$ cat config.mk
export PLATFORM = ihp-sg13g2
export DESIGN_NAME = ram_sicherer
export DESIGN_NICKNAME = d
export VERILOG_FILES = /design/src/rtl/ram_sicherer.sv
export SDC_FILE = /design/constraint.sdc
export NUM_CORES = 1
export LEC_CHECK = 0
export BUFFER_PORTS_ARGS = -buffer_cell sg13g2_buf_2
export CAP_MARGIN = 20
export CORE_UTILIZATION = 40
export CTS_CLUSTER_DIAMETER = 30
export DETAILED_ROUTE_END_ITERATION = 16
export SLEW_MARGIN = 20
export SYNTH_ARGS = -nofsm -noshare
export SYNTH_HDL_FRONTEND = slang
export SYNTH_SLANG_ARGS = --single-unit
$ cat constraint.sdc
create_clock -name Clock -period 2 [get_ports Clock]
set_input_delay 0.1 -clock Clock [delete_from_list [all_inputs] [get_ports Clock]]
set_output_delay 0.1 -clock Clock [all_outputs]
set_load 0.01 [all_outputs]
$ cat src/rtl/ram_sicherer.sv
// Dumps a RAM region to the SD card: header word (count-1) at SD_BASIS, then the
// RAM words at SD_BASIS+1.., in the layout the SD-to-RAM loader reads back.
module ram_sicherer #(
  parameter int          ADDR_WIDTH = 16,
  parameter int          WORDSIZE   = 32,
  parameter logic [31:0] SD_BASIS   = 32'd0
) (
  input  logic                  Clock,
  input  logic                  Reset,
  input  logic                  Start,
  input  logic [ADDR_WIDTH-1:0] StartAdresse,
  input  logic [ADDR_WIDTH:0]   Anzahl,
  output logic                  Busy,
  output logic                  Fertig,
  output logic [ADDR_WIDTH-1:0] RAMAdresse,
  output logic                  RAMLesen,
  input  logic [WORDSIZE-1:0]   RAMDatenRein,
  output logic [31:0]           SDAdresse,
  output logic [WORDSIZE-1:0]   SDDaten,
  output logic                  SDSchreiben,
  input  logic                  SDBusy
);

  typedef enum logic [2:0] {
    IDLE     = 3'd0,
    HEADER   = 3'd1,
    SD_WAIT  = 3'd2,
    RAM_READ = 3'd3,
    RAM_WAIT = 3'd4,
    SD_WRITE = 3'd5,
    DONE     = 3'd6
  } state_t;

  localparam logic [ADDR_WIDTH-1:0] PTR_ONE  = {{(ADDR_WIDTH-1){1'b0}}, 1'b1};
  localparam logic [ADDR_WIDTH:0]   REST_ONE = {{ADDR_WIDTH{1'b0}}, 1'b1};

  state_t                state_r, state_s;
  logic [ADDR_WIDTH-1:0] ptr_r, ptr_s;
  logic [ADDR_WIDTH:0]   rest_r, rest_s;
  logic [31:0]           idx_r, idx_s;
  logic [WORDSIZE-1:0]   data_r, data_s;
  logic                  guard_r, guard_s;
  logic                  busy_r, busy_s;
  logic                  fertig_r, fertig_s;
  logic [ADDR_WIDTH-1:0] ram_adresse_r, ram_adresse_s;
  logic                  ram_lesen_r, ram_lesen_s;
  logic [31:0]           sd_adresse_r, sd_adresse_s;
  logic [WORDSIZE-1:0]   sd_daten_r, sd_daten_s;
  logic                  sd_schreiben_r, sd_schreiben_s;

  // Next-state and next-output logic; all outputs are registered from these values
  always_comb begin
    state_s        = state_r;
    ptr_s          = ptr_r;
    rest_s         = rest_r;
    idx_s          = idx_r;
    data_s         = data_r;
    guard_s        = guard_r;
    fertig_s       = 1'b0;
    ram_adresse_s  = ram_adresse_r;
    ram_lesen_s    = 1'b0;
    sd_adresse_s   = sd_adresse_r;
    sd_daten_s     = sd_daten_r;
    sd_schreiben_s = 1'b0;

    case (state_r)
      IDLE: begin
        if (Start) begin
          if (Anzahl != '0) begin
            ptr_s   = StartAdresse;
            rest_s  = Anzahl;
            idx_s   = 32'd0;
            state_s = HEADER;
          end else begin
            state_s = DONE;
          end
        end else begin
          state_s = IDLE;
        end
      end
      HEADER: begin
        if (!SDBusy) begin
          sd_schreiben_s = 1'b1;
          sd_adresse_s   = SD_BASIS;
          sd_daten_s     = WORDSIZE'(rest_r - REST_ONE);
          guard_s        = 1'b1;
          state_s        = SD_WAIT;
        end else begin
          state_s = HEADER;
        end
      end
      SD_WAIT: begin
        // The request is visible in the guard cycle; the writer's busy flag follows later
        if (guard_r) begin
          guard_s = 1'b0;
        end else if (!SDBusy) begin
          state_s = (rest_r == '0) ? DONE : RAM_READ;
        end else begin
          state_s = SD_WAIT;
        end
      end
      RAM_READ: state_s = RAM_WAIT;
      RAM_WAIT: begin
        data_s  = RAMDatenRein;
        state_s = SD_WRITE;
      end
      SD_WRITE: begin
        sd_schreiben_s = 1'b1;
        sd_adresse_s   = SD_BASIS + 32'd1 + idx_r;
        sd_daten_s     = data_r;
        ptr_s          = ptr_r + PTR_ONE;
        idx_s          = idx_r + 32'd1;
        rest_s         = rest_r - REST_ONE;
        guard_s        = 1'b1;
        state_s        = SD_WAIT;
      end
      DONE: begin
        fertig_s = 1'b1;
        state_s  = IDLE;
      end
      default: state_s = IDLE;
    endcase

    // RAM strobe must be visible during RAM_READ so data arrives in RAM_WAIT
    if (state_s == RAM_READ) begin
      ram_lesen_s   = 1'b1;
      ram_adresse_s = ptr_s;
    end else begin
      ram_lesen_s   = 1'b0;
    end

    busy_s = (state_s != IDLE);
  end

  // State, counter and output registers
  always_ff @(posedge Clock or negedge Reset) begin
    if (!Reset) begin
      state_r        <= IDLE;
      ptr_r          <= '0;
      rest_r         <= '0;
      idx_r          <= 32'd0;
      data_r         <= '0;
      guard_r        <= 1'b0;
      busy_r         <= 1'b0;
      fertig_r       <= 1'b0;
      ram_adresse_r  <= '0;
      ram_lesen_r    <= 1'b0;
      sd_adresse_r   <= 32'd0;
      sd_daten_r     <= '0;
      sd_schreiben_r <= 1'b0;
    end else begin
      state_r        <= state_s;
      ptr_r          <= ptr_s;
      rest_r         <= rest_s;
      idx_r          <= idx_s;
      data_r         <= data_s;
      guard_r        <= guard_s;
      busy_r         <= busy_s;
      fertig_r       <= fertig_s;
      ram_adresse_r  <= ram_adresse_s;
      ram_lesen_r    <= ram_lesen_s;
      sd_adresse_r   <= sd_adresse_s;
      sd_daten_r     <= sd_daten_s;
      sd_schreiben_r <= sd_schreiben_s;
    end
  end

  assign Busy        = busy_r;
  assign Fertig      = fertig_r;
  assign RAMAdresse  = ram_adresse_r;
  assign RAMLesen    = ram_lesen_r;
  assign SDAdresse   = sd_adresse_r;
  assign SDDaten     = sd_daten_r;
  assign SDSchreiben = sd_schreiben_r;

endmodule
==> out/qor.yml, run 1 <==
status: "finished with violations"
violations: "fanout limit"
cts_root_buf: "buf_8"
num_rows: 52
gp_congestion: 0.517
cts_tree: "done"
cts_setup_buffers: 0
synthMuxAreaShare: 0.0294
grt_pass1_wl_mm: 52.0
synthCells: 897
grt_pass1_vias: 7831
setup_viol_count_final: 0
fmax_mhz: 545
cts_buffer_depth: 3
wl_metal4_um: 591
io_pins: 153
hp-class: "primary input to flip-flop"
synth_top_area_frac: 0.565
drc: 0
first_pass_iters: 4
antenna_found_initial: 0
fin_hold_ws_ns: 0.0496
min_period_ns: 1.83
path_max_fanout: 8
antenna_cells: 0
synth-xor-area-share: 0.0426
max_slew.worst_pin.slew_ns: 0.495
cts_max_level: 5
final_cell_mix: "dfrbpq_1 (185), buf_2 (159), o21ai_1 (105), buf_1 (104), nand2_1 (95)"
endpoint_kind: "flip-flop"
via_per_inst: 6.04
p_per_area_mw_per_mm2: 665
critPathKind: "flip-flop to flip-flop"
die-area_sq_mm: 0.0553
synth.cell_area_sq_mm: 0.0160
vias: 7316
insertion_delay_ns: 0.37
final_common_cell: "dfrbpq_1"
wl_metal3_mm: 15.2
maxSlewViolCount: 0
yosys.area_share.simple: 0.150
arrival_ns: 2.08
synth_top_cell_by_area: "dfrbpq_1"
dp_hpwl_mm: 24.8
cp_data_required_time_ns: 2.24
routed_wl_mm: 33.3
crit_path_start_kind: "flip-flop"
core_sq_mm: 0.0392
final_layout_size_suffix_gt1_frac: 0.179
syn_area_per_cell_sq_um: 17.9
cts_made_buffers: 49
overflow: 0
ir_worst_vdd_uv: 31200
drv_fanout: 1
tns_ns: 0
synth-seq-area-share: 0.565
metal2_length_mm: 17.6
io_buffers: 152
drv_cap: 0
clock_skew_ns: 0.00826
drt-initial-drc-count: 302
fin_area_sq_mm: 0.0202
total_power_uw: 13500
track_usage: 0.0796
synth_compound_area_frac: 0.150
slew_headroom: 0.803
ys_ff_latch: 185
post-route-util: 0.516
syn_to_final_growth_pct: 26.2
dpl_cell_area_sq_mm: 0.0176
clock_sinks: 185
ant_nets: 0
wl_per_cell_um: 27.5
taps: 0
leakage_uw: 1.34
syn_nets: 966
dieWidth_um: 235
nets: 1276
clk_pin_slew_ns: 0.03
yosysWarningCount: 1
rsz0062_at_grt: "false"
grt_max_degree: 17
start_util: 0.408
yosysUniqueCellTypes: 34
die_h_um: 235
hold_viol: 0
final.period_utilization: 0.917
synth_comb_area_leader: "compound AO/OA/AOI/OAI gates"
n_fill_cell: 2165
synth_area_leaders: "dfrbpq_1 (57%), o21ai_1 (5.9%), nand2_1 (4.3%), a21o_1 (3.8%), mux2_1 (2.9%)"
-- routing by layer --
metal / global-route usage / part of all wire / vias to the layer above
Metal1: - / - / 3850
Metal2: 0.191 / 0.53 / 3365
Metal3: 0.132 / 0.46 / 99
Metal4: 0.00157 / 0.018 / 2
Metal5: 0 / 0.000090 / -
-- critical path: stages (launching register included) --
cell      delay, ns
dfrbpq_1       0.24
or3_1          0.26
or4_1          0.25
nor4_2         0.20
and2_2         0.21
nand2b_2       0.16
inv_8          0.03
buf_1          0.17
mux2_1         0.18
-- sequential cells by signal, indices dropped and copies added (netlist names) --
name         flops
RAMLesen         1
data_r          32
SDAdresse       32
RAMAdresse      16
Fertig           1
Busy             1
state_r          3
guard_r          1
SDDaten         32
SDSchreiben      1
ptr_r           16
idx_r           32
rest_r          17
-- logic make-up after synthesis --
kind of cell    after synthesis
buf+inv                     132
flops                       185
simple gates                278
compound gates              229
xor+xnor                     47
mux                          26
-- cell usage after synthesis, drive strengths merged --
| master | count |
|---|---|
| a21o | 48 |
| nand3b | 4 |
| nand2 | 95 |
| and4 | 4 |
| nand2b | 12 |
| o21ai | 105 |
| nor2 | 58 |
| nor3 | 18 |
| and2 | 11 |
| buf | 73 |
| nor4 | 11 |
| mux2 | 26 |
| a21oi | 31 |
| xor2 | 22 |
| nand3 | 28 |
| or3 | 5 |
| and3 | 6 |
| a221oi | 20 |
| a22oi | 25 |
| dfrbpq | 185 |
| inv | 59 |
| or2 | 8 |
| xnor2 | 25 |
| nor2b | 3 |
| or4 | 2 |
| nand4 | 13 |
-- metrics by stage --
| step | cells | worst slack, ns |
|---|---|---|
| after floorplan | 897 | 0.340 |
| after global placement | 1090 | 0.198 |
| after detailed placement | 1090 | 0.163 |
| after CTS | 1212 | 0.132 |
| after global routing | 1212 | 0.0454 |
| final | 1212 | 0.166 |
-- area by class of cell --
cell class / instances / area, sq um / share of cell area
multi-input combinational: 580 / 5970 / 0.295
clock buffer: 49 / 1500 / 0.0743
sequential: 185 / 9060 / 0.448
inverter: 59 / 334 / 0.0165
clock inverter: 7 / 38.1 / 0.00188
timing repair buffer: 332 / 3330 / 0.164
-- worst paths after layout --
path                                                   to  slack, ns  cells after the start                       from
worst max-delay path            RAMAdresse[8]$_DFFE_PN0P_       0.17                      8      rest_r[0]$_DFFE_PN0P_
worst min-delay path                 state_r[2]$_DFF_PN0_       0.05                      4                     SDBusy
worst max register to register  RAMAdresse[8]$_DFFE_PN0P_       0.17                      8      rest_r[0]$_DFFE_PN0P_
worst min register to register  SDAdresse[14]$_DFFE_PN0P_       0.28                      2  SDAdresse[14]$_DFFE_PN0P_
max in group asynchronous         SDDaten[31]$_DFFE_PN0P_       1.32                      4                      Reset
min in group asynchronous       SDAdresse[25]$_DFFE_PN0P_       0.12                      2                      Reset
-- power by group --
part / total, uW / internal [uW] / switching, uW
Clock: 3550 / 2380 / 1170
Sequential: 7160 / 6660 / 507
Combinational: 2740 / 1250 / 1500
-- what timing repair did --
action,CTS,global route
setup endpoints to repair,0,1
endpoints found under the hold margin,68,0
hold buffers,66,0
gates resized for setup,0,1
Power figures use the tool's default switching activity.
==> inputs of run 2 (changes only) <==
CORE_UTILIZATION = 35   (was 40)
==> out/qor.yml, run 2 (synthesized netlist as in run 1, its figures left out) <==
status: "finished with violations"  # unchanged
violations: "fanout limit"  # unchanged
clock_sinks: 185  # unchanged
slowest_stage: "or3_1"  # unchanged
arrival_ns: 2.09  # was 2.08 ns
post_cts_resized: 0  # unchanged
setup_viol_count_final: 0  # unchanged
start_util: 0.355  # was 0.408
io_pins: 153  # unchanged
cts_tree: "done"  # unchanged
taps: 0  # unchanged
grt_max_degree: 17  # unchanged
die_h_um: 249  # was 235 um
cts_max_level: 5  # unchanged
grt_pass1_wl_mm: 53.7  # was 52.0 mm
syn_to_final_growth_pct: 26.3  # was 26.2%
insertion_delay_ns: 0.37  # about the same
die-area_sq_mm: 0.0620  # was 0.0553 sq mm
leakage_uw: 1.70  # was 1.34 uW
maxSlewViolCount: 0  # unchanged
n_fill_cell: 2628  # was 2165
routed_wl_mm: 34.5  # was 33.3 mm
p_per_area_mw_per_mm2: 666  # was 665 mW/mm^2
gp_congestion: 0.511  # was 0.517
min_period_ns: 1.84  # was 1.83 ns
crit_chain: "or3_1, or4_1, nor4_2, and2_1, nand2b_2, inv_8, buf_1, mux2_1"  # was or3_1, or4_1, nor4_2, and2_2, nand2b_2, inv_8, buf_1, mux2_1
cts_root_buf: "buf_8"  # unchanged
final.period_utilization: 0.919  # was 0.917
final_cell_mix: "dfrbpq_1 (185), buf_2 (161), buf_1 (107), o21ai_1 (105), nand2_1 (95)"  # was dfrbpq_1 (185), buf_2 (159), o21ai_1 (105), buf_1 (104), nand2_1 (95)
final_layout_size_suffix_gt1_frac: 0.178  # was 0.179
critPathKind: "flip-flop to flip-flop"  # unchanged
path_max_fanout: 8  # unchanged
wl_per_cell_um: 28.3  # was 27.5 um
num_rows: 56  # was 52
io_buffers: 152  # unchanged
ant_nets: 0  # unchanged
ir_worst_vdd_uv: 18800  # was 31200 uV
drv_fanout: 1  # unchanged
dp_hpwl_mm: 26.0  # was 24.8 mm
nets: 1280  # was 1276
cp_data_required_time_ns: 2.25  # was 2.24 ns
critical-path-max-stage-delay_ns: 0.25  # was 0.26 ns
drv_cap: 0  # unchanged
drt-initial-drc-count: 343  # was 302
tns_ns: 0  # unchanged
clock_skew_ns: 0.00536  # was 0.00826 ns
hold_viol: 0  # unchanged
crit_path_start_kind: "flip-flop"  # unchanged
cts_buffer_depth: 3  # unchanged
fmax_mhz: 544  # was 545 MHz
final-seq-area_sq_mm: 0.00906  # unchanged
grt_pass1_vias: 7851  # was 7831
dieWidth_um: 249  # was 235 um
antenna_cells: 0  # unchanged
vias: 7354  # was 7316
overflow: 0  # unchanged
multiInputGateArea_sq_mm: 0.00597  # about the same
slew_headroom: 0.857  # was 0.803
stdcell_count: 1216  # was 1212
via_per_inst: 6.05  # was 6.04
core_sq_mm: 0.0452  # was 0.0392 sq mm
drc: 0  # unchanged
max_slew.worst_pin.slew_ns: 0.359  # was 0.495 ns
hp-class: "primary input to flip-flop"  # unchanged
rsz0062_at_grt: "false"  # unchanged
cts_made_buffers: 49  # unchanged
antenna_found_initial: 0  # unchanged
dp.cells: 1094  # was 1090
clk_pin_slew_ns: 0.03  # about the same
final_common_cell: "dfrbpq_1"  # unchanged
first_pass_iters: 4  # unchanged
track_usage: 0.0738  # was 0.0796
post-route-util: 0.448  # was 0.516
endpoint_kind: "flip-flop"  # unchanged
-- run 2: cell count changes in the layout (fill, tap and decap cells not counted), sizes merged --
cell,before,now
buf,315,319
-- run 2: through the flow --
| step | power (uW) | cell area (sq um) | worst slack, ns | hold WS (ns) |
|---|---|---|---|---|
| global placement | 9840 | 17600 | 0.208 | 0.265 |
| finish | 13500 | 20300 | 0.162 | 0.0334 |
| CTS | 13600 | 20300 | 0.157 | 0.00855 |
| floorplan | 8770 | 16000 | 0.340 | 0.196 |
| detailed placement | 9910 | 17600 | 0.170 | 0.271 |
| global route | 14100 | 20300 | 0.0436 | 0.0248 |
-- run 2: metal layers --
| metal | wire length, um | global-route usage | up-vias | share of wire |
|---|---|---|---|---|
| Metal2 | 18400 | 0.180 | 3404 | 0.53 |
| Metal1 | - | - | 3857 | - |
| Metal5 | 30 | 0 | - | 0.00087 |
| Metal3 | 15600 | 0.121 | 90 | 0.45 |
| Metal4 | 436 | 0 | 3 | 0.013 |
-- run 2: area by class of cell --
type,count,share of cell area
clock buffer,49,0.0743
clock inverter,7,0.00188
inverter,59,0.0165
multi-input combinational,580,0.295
sequential,185,0.448
timing repair buffer,336,0.165
-- run 2: final timing paths --
check | from | end | slack, ns | cells past startpoint
hold / removal | SDBusy | state_r[2]$_DFF_PN0_ | 0.03 | 4
min in group asynchronous | Reset | idx_r[26]$_DFFE_PN0P_ | 0.13 | 2
max in group asynchronous | Reset | idx_r[31]$_DFFE_PN0P_ | 1.34 | 4
hold reg to reg | SDAdresse[9]$_DFFE_PN0P_ | SDAdresse[9]$_DFFE_PN0P_ | 0.28 | 2
setup reg to reg | rest_r[1]$_DFFE_PN0P_ | RAMAdresse[11]$_DFFE_PN0P_ | 0.16 | 8
setup / recovery | rest_r[1]$_DFFE_PN0P_ | RAMAdresse[11]$_DFFE_PN0P_ | 0.16 | 8
-- run 2: critical path, delay by kind of cell (launching register included) --
kind / cells / cell delay, ns
and+or+nand+nor: 5 / 1.10
DFF: 1 / 0.22
buffers and inverters: 2 / 0.21
muxes: 1 / 0.17
-- run 2: timing repair --
| action | CTS | global route |
|---|---|---|
| setup buffers | 0 | 0 |
| endpoints found under the hold margin | 68 | 0 |
| hold buffers | 66 | 0 |
-- run 2: power by group --
part / internal (uW) / switching, uW
clock network: 2380 / 1170
registers: 6660 / 506
logic: 1240 / 1530
total: 10300 / 3210
==> inputs of run 3 (changes only) <==
GPL_ROUTABILITY_DRIVEN = 1   (was not set)
RECOVER_POWER = 50   (was not set)
==> out/qor.yml, run 3 (synthesized netlist as in run 1, its figures left out) <==
total_power_uw: 13500  # about the same
switching_share: 0.239  # was 0.238
cp_data_required_time_ns: 2.25  # about the same
seq_power_share: 0.533  # was 0.531
start_util: 0.355  # unchanged
grt_pass1_vias: 7851  # unchanged
dp.cells: 1094  # unchanged
cts_root_buf: "buf_8"  # unchanged
tns_ns: 0  # unchanged
critPathKind: "flip-flop to flip-flop"  # unchanged
grt_max_degree: 17  # unchanged
final_common_cell: "dfrbpq_1"  # unchanged
track_usage: 0.0738  # unchanged
dpl_cell_area_sq_mm: 0.0176  # unchanged
arrival_ns: 2.09  # about the same
syn_to_final_growth_pct: 25.7  # was 26.3%
path_max_fanout: 8  # unchanged
post_cts_resized: 0  # unchanged
cts_buffer_depth: 3  # unchanged
vias: 7346  # was 7354
die-area_sq_mm: 0.0620  # unchanged
crit_path_start_kind: "flip-flop"  # unchanged
violations: "fanout limit"  # unchanged
slew_headroom: 0.860  # was 0.857
clock_skew_ns: 0.00600  # was 0.00536 ns
fmax_mhz: 543  # was 544 MHz
endpoint_kind: "flip-flop"  # unchanged
via_per_inst: 6.04  # was 6.05
cts_max_level: 5  # unchanged
clkPwrFrac: 0.264  # about the same
first_pass_iters: 4  # unchanged
cts_tree: "done"  # unchanged
io_pins: 153  # unchanged
critical-path-max-stage-delay_ns: 0.25  # about the same
max_slew.worst_pin.slew_ns: 0.350  # was 0.359 ns
crit_chain: "or3_1, or4_1, nor4_2, and2_1, nand2b_2, inv_8, buf_1, mux2_1"  # unchanged
cts_setup_buffers: 0  # unchanged
wl_per_cell_um: 28.3  # about the same
dp_hpwl_mm: 26.0  # unchanged
final.period_utilization: 0.920  # was 0.919
min_period_ns: 1.84  # about the same
clk_pin_slew_ns: 0.03  # about the same
intPower_uw: 10200  # was 10300 uW
maxSlewViolCount: 0  # unchanged
cts_made_buffers: 49  # unchanged
drc: 0  # unchanged
drt-initial-drc-count: 331  # was 343
slowest_stage: "or3_1"  # unchanged
core_sq_mm: 0.0452  # unchanged
leakage_uw: 1.71  # was 1.70 uW
post-route-util: 0.446  # was 0.448
n_fill_cell: 2646  # was 2628
fin_area_sq_mm: 0.0202  # was 0.0203 sq mm
wl_metal3_mm: 15.6  # about the same
hold_buffers: 66  # unchanged
ir_worst_vdd_uv: 18700  # was 18800 uV
stdcell_count: 1216  # unchanged
routed_wl_mm: 34.4  # was 34.5 mm
final_cell_mix: "dfrbpq_1 (185), buf_1 (152), buf_2 (118), o21ai_1 (105), nand2_1 (95)"  # was dfrbpq_1 (185), buf_2 (161), buf_1 (107), o21ai_1 (105), nand2_1 (95)
io_buffers: 152  # unchanged
hold_viol: 0  # unchanged
combPwrFrac: 0.203  # was 0.206
num_rows: 56  # unchanged
metal2_length_mm: 18.3  # was 18.4 mm
grt_pass1_wl_mm: 53.7  # unchanged
antenna_cells: 0  # unchanged
wl_metal4_um: 419  # was 436 um
overflow: 0  # unchanged
setup_viol_count_final: 0  # unchanged
hp-class: "primary input to flip-flop"  # unchanged
drv_fanout: 1  # unchanged
rsz0062_at_grt: "false"  # unchanged
status: "finished with violations"  # unchanged
gp_congestion: 0.511  # unchanged
insertion_delay_ns: 0.37  # about the same
clock_sinks: 185  # unchanged
nets: 1280  # unchanged
drv_cap: 0  # unchanged
ant_nets: 0  # unchanged
final_layout_size_suffix_gt1_frac: 0.141  # was 0.178
dieWidth_um: 249  # unchanged
switching_power_uw: 3210  # about the same
antenna_found_initial: 0  # unchanged
taps: 0  # unchanged
die_h_um: 249  # unchanged
p_per_area_mw_per_mm2: 667  # was 666 mW/mm^2
[run 3: cell count changes in the layout (fill, tap and decap cells not counted)]
cell / previous run / this run
buf_1: 107 / 152
buf_4: 2 / 0
buf_2: 161 / 118
[run 3: routing by layer]
layer | GRT usage | part of all wire | vias to the layer above
Metal5 | 0 | 0 | -
Metal4 | 0 | 0.012 | 0
Metal3 | 0.121 | 0.46 | 79
Metal2 | 0.180 | 0.53 | 3409
Metal1 | - | - | 3858
[run 3: worst paths after layout]
kind                                               start                    endpoint  slack (ns)  cells past startpoint
min in group asynchronous                          Reset       idx_r[26]$_DFFE_PN0P_        0.24                      2
worst max register to register     rest_r[1]$_DFFE_PN0P_  RAMAdresse[11]$_DFFE_PN0P_        0.16                      8
worst min register to register  SDAdresse[9]$_DFFE_PN0P_    SDAdresse[9]$_DFFE_PN0P_        0.28                      2
worst min-delay path                              SDBusy        state_r[2]$_DFF_PN0_        0.04                      4
worst max-delay path               rest_r[1]$_DFFE_PN0P_  RAMAdresse[11]$_DFFE_PN0P_        0.16                      8
max in group asynchronous                          Reset     SDDaten[22]$_DFFE_PN0P_        1.08                      4
[run 3: metrics by stage]
step                      setup WS, ns  hold WS [ns]
after floorplan                  0.340         0.196
after global placement           0.208         0.265
after detailed placement         0.170         0.271
after CTS                        0.157       0.00855
after global routing            0.0436        0.0248
final                            0.160        0.0352
[run 3: power groups by stage]
stage	clock (uW)	sequential, uW	combinational, uW
CTS	3610	7170	2800
floorplan	0	7120	1650
finish	3560	7160	2730
global placement	0	7180	2660
global route	3770	7270	3060
detailed placement	0	7210	2710
[run 3: final cells by class]
type | count | area (sq um) | share of cell area
Clock buffer | 49 | 1500 | 0.0746
Clock inverter | 7 | 38.1 | 0.00189
Inverter | 59 | 334 | 0.0166
Multi-Input combinational cell | 580 | 5970 | 0.296
Sequential cell | 185 | 9060 | 0.450
Timing Repair Buffer | 336 | 3250 | 0.161
[run 3: worst max-delay path, delay by kind of cell (launching register included)]
family | cells | cell delay (ns)
simple gates | 5 | 1.10
flops | 1 | 0.22
buf+inv | 2 | 0.21
mux | 1 | 0.17
